`src/rtl/iic_axil_master.sv`:
```
// rtl/iic_axil_master.sv - one-at-a-time command to AXI4-Lite master sequencer for the axi_iic_0 register port
// Optional IRQ latch (2-flop sync, rising-edge set, irq_clr clear) enabled by defining IIC_IRQ_LATCH_EN.
module iic_axil_master #(
    parameter int ADDR_W = 9,
    parameter int DATA_W = 32
) (
    input  logic              clk,
    input  logic              rst,
    input  logic              cmd_valid,
    output logic              cmd_ready,
    input  logic              cmd_we,
    input  logic [ADDR_W-1:0] cmd_addr,
    input  logic [DATA_W-1:0] cmd_wdata,
    input  logic [3:0]        cmd_wstrb,
    output logic              rsp_valid,
    input  logic              rsp_ready,
    output logic              rsp_we,
    output logic [DATA_W-1:0] rsp_rdata,
    output logic [1:0]        rsp_resp,
    output logic              busy,
    output logic [ADDR_W-1:0] m_axi_awaddr,
    output logic              m_axi_awvalid,
    input  logic              m_axi_awready,
    output logic [DATA_W-1:0] m_axi_wdata,
    output logic [3:0]        m_axi_wstrb,
    output logic              m_axi_wvalid,
    input  logic              m_axi_wready,
    input  logic [1:0]        m_axi_bresp,
    input  logic              m_axi_bvalid,
    output logic              m_axi_bready,
    output logic [ADDR_W-1:0] m_axi_araddr,
    output logic              m_axi_arvalid,
    input  logic              m_axi_arready,
    input  logic [DATA_W-1:0] m_axi_rdata,
    input  logic [1:0]        m_axi_rresp,
    input  logic              m_axi_rvalid,
    output logic              m_axi_rready,
    input  logic              irq_in,
    output logic              irq_pending,
    input  logic              irq_clr
);

    typedef enum logic [2:0] {
        IDLE    = 3'd0,
        WR      = 3'd1,
        WR_RESP = 3'd2,
        RD_ADDR = 3'd3,
        RD_DATA = 3'd4,
        RSP     = 3'd5
    } state_t;

    state_t            state_q, state_d;
    logic [ADDR_W-1:0] addr_q, addr_d;
    logic [DATA_W-1:0] wdata_q, wdata_d;
    logic [3:0]        wstrb_q, wstrb_d;
    logic              we_q, we_d;
    logic              aw_done_q, aw_done_d;
    logic              w_done_q, w_done_d;
    logic [DATA_W-1:0] rdata_q, rdata_d;
    logic [1:0]        resp_q, resp_d;

    // Ready is masked by rst so nothing is accepted while the core is also held in reset.
    assign cmd_ready     = (state_q == IDLE) && !rst;
    assign busy          = (state_q != IDLE);
    assign rsp_valid     = (state_q == RSP);
    assign rsp_we        = we_q;
    assign rsp_rdata     = rdata_q;
    assign rsp_resp      = resp_q;

    assign m_axi_awaddr  = addr_q;
    assign m_axi_araddr  = addr_q;
    assign m_axi_wdata   = wdata_q;
    assign m_axi_wstrb   = wstrb_q;
    assign m_axi_awvalid = (state_q == WR) && !aw_done_q;
    assign m_axi_wvalid  = (state_q == WR) && !w_done_q;
    assign m_axi_bready  = (state_q == WR_RESP);
    assign m_axi_arvalid = (state_q == RD_ADDR);
    assign m_axi_rready  = (state_q == RD_DATA);

    always_comb begin
        state_d   = state_q;
        addr_d    = addr_q;
        wdata_d   = wdata_q;
        wstrb_d   = wstrb_q;
        we_d      = we_q;
        aw_done_d = aw_done_q;
        w_done_d  = w_done_q;
        rdata_d   = rdata_q;
        resp_d    = resp_q;
        case (state_q)
            IDLE: begin
                if (cmd_valid && cmd_ready) begin
                    addr_d    = {cmd_addr[ADDR_W-1:2], 2'b00};
                    wdata_d   = cmd_wdata;
                    wstrb_d   = cmd_wstrb;
                    we_d      = cmd_we;
                    aw_done_d = 1'b0;
                    w_done_d  = 1'b0;
                    state_d   = cmd_we ? WR : RD_ADDR;
                end
            end
            WR: begin
                // AW and W retire independently; leave only when both are done.
                aw_done_d = aw_done_q || (m_axi_awvalid && m_axi_awready);
                w_done_d  = w_done_q || (m_axi_wvalid && m_axi_wready);
                if (aw_done_d && w_done_d) begin
                    state_d = WR_RESP;
                end
            end
            WR_RESP: begin
                if (m_axi_bvalid) begin
                    resp_d  = m_axi_bresp;
                    rdata_d = '0;
                    state_d = RSP;
                end
            end
            RD_ADDR: begin
                if (m_axi_arready) begin
                    state_d = RD_DATA;
                end
            end
            RD_DATA: begin
                if (m_axi_rvalid) begin
                    rdata_d = m_axi_rdata;
                    resp_d  = m_axi_rresp;
                    state_d = RSP;
                end
            end
            RSP: begin
                if (rsp_ready) begin
                    state_d = IDLE;
                end
            end
            default: state_d = IDLE;
        endcase
    end

    always_ff @(posedge clk) begin
        if (rst) begin
            state_q   <= IDLE;
            addr_q    <= '0;
            wdata_q   <= '0;
            wstrb_q   <= '0;
            we_q      <= 1'b0;
            aw_done_q <= 1'b0;
            w_done_q  <= 1'b0;
            rdata_q   <= '0;
            resp_q    <= '0;
        end else begin
            state_q   <= state_d;
            addr_q    <= addr_d;
            wdata_q   <= wdata_d;
            wstrb_q   <= wstrb_d;
            we_q      <= we_d;
            aw_done_q <= aw_done_d;
            w_done_q  <= w_done_d;
            rdata_q   <= rdata_d;
            resp_q    <= resp_d;
        end
    end

`ifdef IIC_IRQ_LATCH_EN
    logic irq_s1_q, irq_s1_d;
    logic irq_s2_q, irq_s2_d;
    logic irq_prev_q, irq_prev_d;
    logic irq_pend_q, irq_pend_d;

    // A clear is applied first so a coincident edge still sets the latch.
    always_comb begin
        irq_s1_d   = irq_in;
        irq_s2_d   = irq_s1_q;
        irq_prev_d = irq_s2_q;
        irq_pend_d = irq_pend_q;
        if (irq_clr) begin
            irq_pend_d = 1'b0;
        end
        if (irq_s2_q && !irq_prev_q) begin
            irq_pend_d = 1'b1;
        end
    end

    always_ff @(posedge clk) begin
        if (rst) begin
            irq_s1_q   <= 1'b0;
            irq_s2_q   <= 1'b0;
            irq_prev_q <= 1'b0;
            irq_pend_q <= 1'b0;
        end else begin
            irq_s1_q   <= irq_s1_d;
            irq_s2_q   <= irq_s2_d;
            irq_prev_q <= irq_prev_d;
            irq_pend_q <= irq_pend_d;
        end
    end

    assign irq_pending = irq_pend_q;
`else
    logic unused_irq;
    assign unused_irq  = irq_in ^ irq_clr;
    assign irq_pending = 1'b0;
`endif

endmodule

```
`config.mk`:
```
export PLATFORM = ihp-sg13g2
export DESIGN_NAME = iic_axil_master
export DESIGN_NICKNAME = d
export VERILOG_FILES = /design/src/rtl/iic_axil_master.sv
export SDC_FILE = /design/constraint.sdc
export NUM_CORES = 1
export LEC_CHECK = 0
export BUFFER_PORTS_ARGS = -buffer_cell sg13g2_buf_4
export CORE_MARGIN = 20
export CORE_UTILIZATION = 48
export CTS_CLUSTER_SIZE = 8
export DETAILED_ROUTE_END_ITERATION = 10
export GPL_TIMING_DRIVEN = 1
export PLACE_DENSITY = 0.82
export SYNTH_ARGS = -nofsm -noshare
export SYNTH_HDL_FRONTEND = slang
export SYNTH_SLANG_ARGS = --single-unit
```
`constraint.sdc`:
```
create_clock -name clk -period 1.1 [get_ports clk]
set_input_delay 0.165 -clock clk [delete_from_list [all_inputs] [get_ports clk]]
set_output_delay 0.165 -clock clk [all_outputs]
set_load 0.03 [all_outputs]
```
==> results of run 1 <==
[kinds of logic (layout without fill, tap and decap cells)]
group,after synthesis,count (layout),share of synthesized area (%)
flip-flops,83,83,60.7
AND/OR/NAND/NOR,154,154,18.4
buffers and inverters,44,327,5.80
AO/OA/AOI/OAI,94,94,14.1
other,2,88,0.217
multiplexers,3,3,0.813
[cell usage in the layout, fill, tap and decap left out]
master / instances
buf_4: 178
buf_16: 2
nand2b_1: 44
tiehi: 83
nand2_1: 39
a21o_1: 3
inv_8: 1
nor2_2: 6
a22oi_1: 35
a21oi_1: 6
dfrbpq_1: 80
buf_2: 11
nor3_2: 3
buf_8: 43
a221oi_1: 2
and2_1: 1
dfrbpq_2: 3
buf_1: 36
a21oi_2: 1
dlygate4sd3_1: 40
nand2_2: 10
nand2b_2: 1
inv_1: 16
mux2_1: 3
nor2b_1: 3
nor4_2: 2
nor3_1: 3
tielo: 5
and2_2: 1
o21ai_1: 47
nor2_1: 41
[per-layer routing]
layer	up-vias	global-route usage [%]	routed length, um
Metal1	1976	-	-
Metal4	0	0.0928	1020
Metal5	-	0	0
Metal3	142	15.7	8840
Metal2	1908	26.4	12300
[worst reg2reg max path, stage by stage, from the launching register on]
cell	delay, ns
dfrbpq_2	0.21
buf_1	0.09
nor4_2	0.13
and2_2	0.19
buf_2	0.11
buf_8	0.08
buf_2	0.08
nand2_1	0.06
o21ai_1	0.04
[state kept, by name, summed over array words and instances (netlist names)]
| register | count |
|---|---|
| aw_done_q | 1 |
| rsp_we | 1 |
| m_axi_wstrb | 4 |
| state_q | 3 |
| w_done_q | 1 |
| rsp_resp | 2 |
| m_axi_araddr | 7 |
| rsp_rdata | 32 |
| m_axi_wdata | 32 |
[timing repair]
action | 4_1_cts | 5_1_grt
setup endpoints to repair | 17 | 77
pin swaps | 3 | 17
setup buffers | 7 | 17
resized for setup | 29 | 61
hold buffers | 37 | 3
endpoints found under the hold margin | 37 | 3
[where the power goes]
part           total (mW)  switching (mW)  internal [mW]
clock                1.98           0.847           1.13
sequential           5.00           0.246           4.75
combinational        3.27            1.64           1.62
[worst max path at each step]
stage	endpoint	cells past startpoint	slack (ns)
global route	state_q[0]$_SDFFE_PP0P_	7	-0.10
CTS	m_axi_rready	4	-0.04
finish	m_axi_rready	4	-0.04
detailed placement	m_axi_wdata[8]$_SDFFE_PP0P_	7	-0.01
global placement	m_axi_wdata[29]$_SDFFE_PP0P_	7	0.02
floorplan	m_axi_araddr[8]$_SDFFE_PP0P_	7	0.0007
[cell type report]
cell class / instances / area (um2) / area share (%)
Multi-Input combinational cell: 251 / 2330 / 19.7
Timing Repair Buffer: 293 / 4310 / 36.4
Clock buffer: 17 / 392 / 3.31
Sequential cell: 83 / 4070 / 34.4
Inverter: 4 / 34.5 / 0.291
Clock inverter: 13 / 70.8 / 0.597
Tie cell: 88 / 639 / 5.39
[per-stage QoR]
| stage | setup TNS [ns] | util (%) | cells |
|---|---|---|---|
| global route | -1.31 | 88.9 | 749 |
| global placement | 0 | 75.2 | 656 |
| floorplan | 0 | - | 466 |
| detailed placement | -0.0447 | 75.2 | 656 |
| finish | -0.239 | 88.9 | 749 |
| CTS | -0.0825 | 84.6 | 730 |
==> results.yml, run 1 <==
outcome:
  outcome: "finished, violations left"
  violations: "fanout limit, setup timing"
drt:
  drt_wl_total_um: 22200
  via_count: 4026
  drt-initial-drc-count: 324
  wl_per_cell_um: 29.6
  drcViolationCount: 0
  first_pass_iters: 4
  final_antenna_net_count: 0
  vias_per_cell: 5.38
worst_setup_path:
  crit_type: "flop to output pin"
  crit_family: "simple AND/OR/NAND/NOR gates"
  critPathArrivalTime_ns: 0.98
  path_buf_inv: 2
  start_kind: "flop"
  worst-r2r-cell-count: 8
  worstPathCellList: "nand2b_2, buf_8, nor2_2, buf_8"
  path_max_fanout: 4
  reg2reg_to: "m_axi_wdata[11]$_SDFFE_PP0P_"
  endpoint_kind: "output pin"
  crit_path_frequent_cell: "buf_8"
  cp.required_ns: 0.94
  r2r-start: "state_q[1]$_SDFFE_PP0P_"
  crit_slowest_cell: "dfrbpq_2"
  crit_start: "state_q[1]$_SDFFE_PP0P_"
  r2r_setup_slack_ns: -0.03
  critPathMaxStageDelay_ns: 0.21
placement:
  gp_congestion: 0.582
  post-place-ws_ns: -0.0145
  dp_hpwl_um: 14300
  dpl_cell_area_mm2: 0.0100
  port_buffers: 181
floorplanning:
  io_pins: 191
  start_util_pct: 50.2
  fp-row-count: 30
  die_h_um: 158
  core_mm2: 0.0133
  dieWidth_um: 158
  tapcell.inserted: 0
  dieArea_mm2: 0.0250
job:
  cap_violations: 0
power:
  leakage_nw: 235
  power_density_mw_per_mm2: 864
  ir_drop_mv: 11.1
  totalPowerFinal_mw: 10.2
hold_path:
  min_path_cells: 3
  hold_path.class: "primary input to flop"
  hp-start: "cmd_we"
  whs_endpoint: "rsp_we$_SDFFE_PP0P_"
clock_network:
  cts_buffers: 17
  clk_latency_ns: 0.34
  cts_tree: "done"
  cts_buffer_depth: 2
  clk_pin_slew_ns: 0.03
  cts_root_buffer: "buf_4"
  numClockSinks: 83
  htree_levels: 4
global_route:
  antenna_found_initial: 0
  grt_max_degree: 17
  grt_pass1_vias: 3885
  grt.total_usage_pct: 10.2
  grt_pass1_wl_um: 27800
  gr-total-overflow: 0
synthesis:
  syn_area_per_cell_um2: 17.6
  synth_flop_cell: "dfrbpq_1"
  synthTopCellsByCount: "83 x dfrbpq_1, 49 x nand2_1, 47 x nor2_1, 47 x o21ai_1, 45 x nand2b_1"
  synth_top_area_share_pct: 60.7
  syn-instance-count: 380
  synth_seq_area_share_pct: 60.7
  synth_area_mm2: 0.00670
  yosysMostFrequentCell: "dfrbpq_1"
  synth_cell_types: 23
  synth_top_area_cell: "dfrbpq_1"
  ys_warn_count: 1
  synthTopCellsByArea: "dfrbpq_1 61%, o21ai_1 6.4%, nand2b_1 6.1%"
  ys_ff_latch: 83
final_layout:
  area_growth_pct: 76.9
  final_area_mm2: 0.0119
  antennaDiodeCount: 0
  layout-drive-gt1-share_pct: 35.0
  fillers: 372
  nets: 831
timing:
  fmaxAchievable_ghz: 0.875
  period_share_pct: 104
  worst_pin_slew_ns: 0.191
  layout_setup_ws_ns: -0.0427
  fin_crit_ns: 1.14
  rsz0062_at_grt: "true"
  clock_skew_ns: 0.00628
  finalHoldViolations: 0
  drv_fanout: 1
  setup_viol: 17
  drv_slew: 0
  holdWs_ns: 0.00189
  slew_headroom_pct: 92.4
Power figures use the tool's default switching activity.
==> run 2, diff against run 1 <==
--- a/config.mk
+++ b/config.mk
@@ -12,5 +12,6 @@
 export DETAILED_ROUTE_END_ITERATION = 10
 export GPL_TIMING_DRIVEN = 1
-export PLACE_DENSITY = 0.82
+export HOLD_SLACK_MARGIN = 0.15
+export PLACE_DENSITY = 0.85
 export SYNTH_ARGS = -nofsm -noshare
 export SYNTH_HDL_FRONTEND = slang
==> constraint.sdc (replaced) <==
create_clock -name clk -period 1.1 [get_ports clk]
set_input_delay 0.165 -clock clk [delete_from_list [all_inputs] [get_ports clk]]
set_output_delay 0.165 -clock clk [all_outputs]
set_load 0.1 [all_outputs]
==> run 2 against run 1 <==
  * The run still ends with fanout limit, setup timing unresolved
  * Setup slack worse by 0.17 ns
  * Non-clock buffer count is 56 higher
  * Wire length is 40% higher
  * Critical path depth is 3 higher
  * Via count is 27% higher
  * Sequential share of layout area is 2.7 points lower
  * Die area stayed put
  * First-iteration DRC count is 73% higher
  * Clock power is 4% higher
  * Final area is 8.5% higher
  * Flip-flop and latch count stayed put
  * Highest routed layer is now Metal5
==> results.yml, run 2 (synthesis gave the netlist of run 1 again) <==
drt:
  drt-initial-drc-count: 560
  final_antenna_net_count: 0
  via_count: 5121
  first_pass_iters: 5
  vias_per_cell: 6.36
  wl_per_cell_um: 38.4
  drcViolationCount: 0
  drt_wl_total_um: 30900
worst_setup_path:
  critPathMaxStageDelay_ns: 0.22
  endpoint_kind: "flop"
  critPathArrivalTime_ns: 1.51
  crit_type: "flop to flop"
  cp.required_ns: 1.29
  start_kind: "flop"
  crit_slowest_cell: "dfrbpq_2"
  path_max_fanout: 8
  worstPathCellList: "nand2b_2, buf_2, nor3_2, buf_8, buf_4, a22oi_1, nor2_1"
floorplanning:
  dieArea_mm2: 0.0250
  start_util_pct: 50.2
  fp-row-count: 30
  die_h_um: 158
  core_mm2: 0.0133
  io_pins: 191
  tapcell.inserted: 0
  dieWidth_um: 158
timing:
  drv_slew: 0
  fmaxAchievable_ghz: 0.761
  rsz0062_at_grt: "true"
  layout_setup_ws_ns: -0.214
  clock_skew_ns: 0.00840
  period_share_pct: 119
  slew_headroom_pct: 90.7
  fin_crit_ns: 1.31
  finalHoldViolations: 0
  drv_fanout: 1
  fin_tns_setup_ns: -7.93
  worst_pin_slew_ns: 0.232
  setup_viol: 86
final_layout:
  fillers: 178
  final_common_cell: "buf_4"
  final-seq-area_mm2: 0.00407
  area_growth_pct: 91.9
  nets: 887
  multi_input_area_mm2: 0.00239
  layout_common_cells: "178 x buf_4, 83 x tiehi, 83 x dlygate4sd3_1, 80 x dfrbpq_1, 52 x buf_8"
  layout-drive-gt1-share_pct: 35.7
  layout.cells.non_filler: 805
  antennaDiodeCount: 0
global_route:
  grt_max_degree: 17
  gr-total-overflow: 0
  grt_pass1_wl_um: 34000
  grt_pass1_vias: 4305
  grt.total_usage_pct: 12.7
  antenna_found_initial: 0
placement:
  port_buffers: 181
  gp_congestion: 0.574
  dp_hpwl_um: 14300
  post-place-ws_ns: -0.0906
  dp.cells: 661
clock_network:
  cts_root_buffer: "buf_4"
  cts_buffer_depth: 2
  htree_levels: 4
  cts_tree: "done"
  numClockSinks: 83
  clk_latency_ns: 0.34
  clk_pin_slew_ns: 0.04
  cts_buffers: 17
power:
  power_density_mw_per_mm2: 956
  p_clk_share_pct: 16.8
  leakage_nw: 222
  swShare_pct: 37.3
  ir_drop_mv: 26.2
  power_frac_comb_pct: 42.3
  p_switching_mw: 4.59
  seq_power_share_pct: 40.9
  p_int_mw: 7.70
job:
  cap_violations: 0
outcome:
  outcome: "finished, violations left"
  violations: "fanout limit, setup timing"
hold_path:
  hold_path.class: "primary input to flop"
## run 2: per-stage QoR
step / hold slack (ns) / util, % / area [um2] / total power, mW
after global placement: 0.290 / 75.5 / 10100 / 8.89
after global routing: 0.143 / 96.4 / 12900 / 12.6
after CTS: 0.151 / 90.7 / 12100 / 11.3
after floorplan: 0.260 / - / 7580 / 7.95
after detailed placement: 0.295 / 75.5 / 10100 / 8.97
final: 0.176 / 96.4 / 12900 / 12.3
## run 2: power groups by stage
stage                     clock network (mW)  registers [mW]  logic (mW)
after floorplan                            0            6.41        1.53
after global placement                     0            4.99        3.91
after detailed placement                   0            5.01        3.97
after CTS                               1.97            4.96        4.39
after global routing                    2.18            5.05        5.33
final                                   2.06            5.03        5.21
## run 2: path summary, 6_finish.rpt
check | start | to | slack [ns] | cells after the start
max | state_q[1]$_SDFFE_PP0P_ | rsp_rdata[22]$_SDFFE_PP0P_ | -0.21 | 7
min | m_axi_rresp[0] | rsp_resp[0]$_SDFFE_PP0P_ | 0.18 | 4
max reg2reg | state_q[1]$_SDFFE_PP0P_ | rsp_rdata[22]$_SDFFE_PP0P_ | -0.21 | 7
min reg2reg | m_axi_wdata[20]$_SDFFE_PP0P_ | m_axi_wdata[20]$_SDFFE_PP0P_ | 0.33 | 2
## run 2: worst max-delay path, delay by kind of cell, from the launching register on
family,cells,cell delay (ns)
and+or+nand+nor,3,0.44
buffers and inverters,3,0.37
DFF,1,0.22
AOI/OAI and AO/OA,1,0.14
## run 2: area by class of cell
| class | instances | share of cell area, % |
|---|---|---|
| clock buffers | 17 | 3.05 |
| clock inverters | 13 | 0.550 |
| inverters | 4 | 0.268 |
| multi-input cells | 251 | 18.6 |
| flip-flops and latches | 83 | 31.7 |
| tie cells | 88 | 4.97 |
| repair buffers | 349 | 40.9 |
## run 2: what timing repair did
item                                    in CTS  in global routing
gates cloned                                 0                  0
setup buffers                                7                 26
resized for setup                           30                 86
pin swaps                                    4                 26
endpoints found under the setup margin      31                 76
hold buffers                                83                  0
endpoints found under the hold margin       81                  0
## run 2: metal layers
layer	track usage, %	vias up	wire (um)
Metal5	0	-	134
Metal2	35.1	2509	15200
Metal1	-	2091	-
Metal3	17.4	512	11700
Metal4	0.204	9	3950
==> run 3, diff against run 2 <==
==> constraint.sdc (replaced) <==
create_clock -name clk -period 1.1 [get_ports clk]
set_input_delay 0.055 -clock clk [delete_from_list [all_inputs] [get_ports clk]]
set_output_delay 0.055 -clock clk [all_outputs]
set_load 0.1 [all_outputs]
==> run 3 against run 2 <==
  * The flow still finishes with violations (fanout limit, setup timing)
  * Core utilization fell by 1.6 points
  * First-iteration DRC count rose by 3.8%
  * Flip-flop and latch count did not move
  * Non-clock buffer count fell by 11
  * Clock skew fell by 0.00066 ns
  * Critical path type unchanged
  * Final area fell by 1.7%
  * Global-route usage rose by 0.88 points
  * Critical endpoint is now state_q[0]$_SDFFE_PP0P_
  * Largest cell class unchanged
  * Worst hold slack improved by 0.10 ns
==> results.yml, run 3 (synthesis gave the netlist of run 1 again) <==
outcome:
  outcome: "finished, violations left"
  violations: "fanout limit, setup timing"
worst_setup_path:
  r2r-start: "state_q[1]$_SDFFE_PP0P_"
  endpoint_kind: "flop"
  critPathArrivalTime_ns: 1.45
  crit_start: "state_q[1]$_SDFFE_PP0P_"
  cp.required_ns: 1.30
  crit_type: "flop to flop"
  start_kind: "flop"
  path_max_fanout: 8
timing:
  fin_crit_ns: 1.25
  fmaxAchievable_ghz: 0.800
  worst_pin_slew_ns: 0.214
  fin_tns_setup_ns: -0.925
  clock_skew_ns: 0.00774
  layout_setup_ws_ns: -0.150
  finalHoldViolations: 0
  period_share_pct: 114
  setup_viol: 28
  rsz0062_at_grt: "true"
  drv_fanout: 1
  drv_slew: 0
  slew_headroom_pct: 91.5
hold_path:
  hp-start: "cmd_wdata[29]"
  hold_path.class: "primary input to flop"
clock_network:
  cts_root_buffer: "buf_4"
  numClockSinks: 83
  cts_buffer_depth: 2
  htree_levels: 4
  clk_latency_ns: 0.34
  cts_tree: "done"
  cts_buffers: 17
  clk_pin_slew_ns: 0.04
placement:
  dp_hpwl_um: 14700
  port_buffers: 181
  gp_congestion: 0.579
  dpl_cell_area_mm2: 0.0101
  dp.cells: 659
floorplanning:
  tapcell.inserted: 0
  core_mm2: 0.0133
  die_h_um: 158
  start_util_pct: 50.2
  fp-row-count: 30
  dieWidth_um: 158
  dieArea_mm2: 0.0250
  io_pins: 191
final_layout:
  final_area_mm2: 0.0126
  fillers: 246
  area_growth_pct: 88.6
  multi_input_area_mm2: 0.00234
  final-seq-area_mm2: 0.00407
  post-route-util_pct: 94.8
  antennaDiodeCount: 0
  nets: 876
  layout.cells.non_filler: 794
  final_common_cell: "buf_4"
  layout_common_cells: "181 x buf_4, 88 x dlygate4sd3_1, 83 x tiehi, 80 x dfrbpq_1, 47 x o21ai_1"
  layout-drive-gt1-share_pct: 33.1
drt:
  vias_per_cell: 6.26
  via_count: 4971
  drt_wl_total_um: 29800
  drt-initial-drc-count: 581
  final_antenna_net_count: 0
  first_pass_iters: 5
  wl_per_cell_um: 37.5
  drcViolationCount: 0
global_route:
  grt_pass1_wl_um: 36300
  grt.total_usage_pct: 13.5
  grt_max_degree: 17
  gr-total-overflow: 0
  antenna_found_initial: 0
  grt_pass1_vias: 4478
power:
  ir_drop_mv: 33.0
  power_density_mw_per_mm2: 962
  leakage_nw: 218
job:
  cap_violations: 0
run 3: cell types whose count changed in the layout (fill, tap and decap cells not counted), moves of 3 or more:
cell,before,now
nand2_1,36,45
nand2_2,13,4
buf_8,52,38
dlygate4sd3_1,83,88
buf_2,15,9
buf_4,178,181
run 3: worst max-delay path: stages, from the launching register on:
cell	delay [ns]
dfrbpq_2	0.22
buf_4	0.13
buf_1	0.14
a221oi_1	0.13
o21ai_1	0.21
buf_1	0.13
nand2_1	0.06
a21oi_1	0.10
run 3: worst paths after layout:
check,slack (ns),to,depth (start not counted)
setup / recovery,-0.15,state_q[0]$_SDFFE_PP0P_,7
hold / removal,0.28,m_axi_wdata[29]$_SDFFE_PP0P_,4
setup reg to reg,-0.15,state_q[0]$_SDFFE_PP0P_,7
hold reg to reg,0.31,rsp_rdata[7]$_SDFFE_PP0P_,2
run 3: layout make-up:
class | count | area share (%)
timing repair buffer | 338 | 40.2
inverter | 4 | 0.287
tie | 88 | 5.05
clock inverter | 13 | 0.560
multi-input combinational | 251 | 18.5
clock buffer | 17 | 3.10
sequential | 83 | 32.2
run 3: per-layer routing:
layer / GRT usage (%) / vias up / wire length [um]
Metal5: 0 / - / 71
Metal4: 1.09 / 17 / 3350
Metal3: 18.4 / 444 / 11400
Metal2: 37.0 / 2443 / 15000
Metal1: - / 2067 / -
run 3: what timing repair did:
| item | CTS | global route |
|---|---|---|
| pin swaps | 2 | 19 |
| resized for setup | 21 | 55 |
| endpoints found under the hold margin | 83 | 0 |
| setup buffers | 5 | 12 |
| setup endpoints to repair | 14 | 69 |
| hold buffers | 88 | 0 |
run 3: power by group:
part | switching, mW | internal [mW]
clock network | 0.912 | 1.13
logic | 3.33 | 1.76
registers | 0.272 | 4.75
total | 4.51 | 7.65
run 3: through the flow:
stage | total power, mW | hold slack, ns | setup WS (ns)
4_1_cts | 11.3 | 0.249 | -0.00672
3_5_place_dp | 9.03 | 0.218 | 0.000263
5_1_grt | 12.4 | 0.259 | -0.222
3_3_place_gp | 8.94 | 0.215 | 0.0586
6_report | 12.2 | 0.275 | -0.150
2_1_floorplan | 7.94 | 0.150 | -0.485
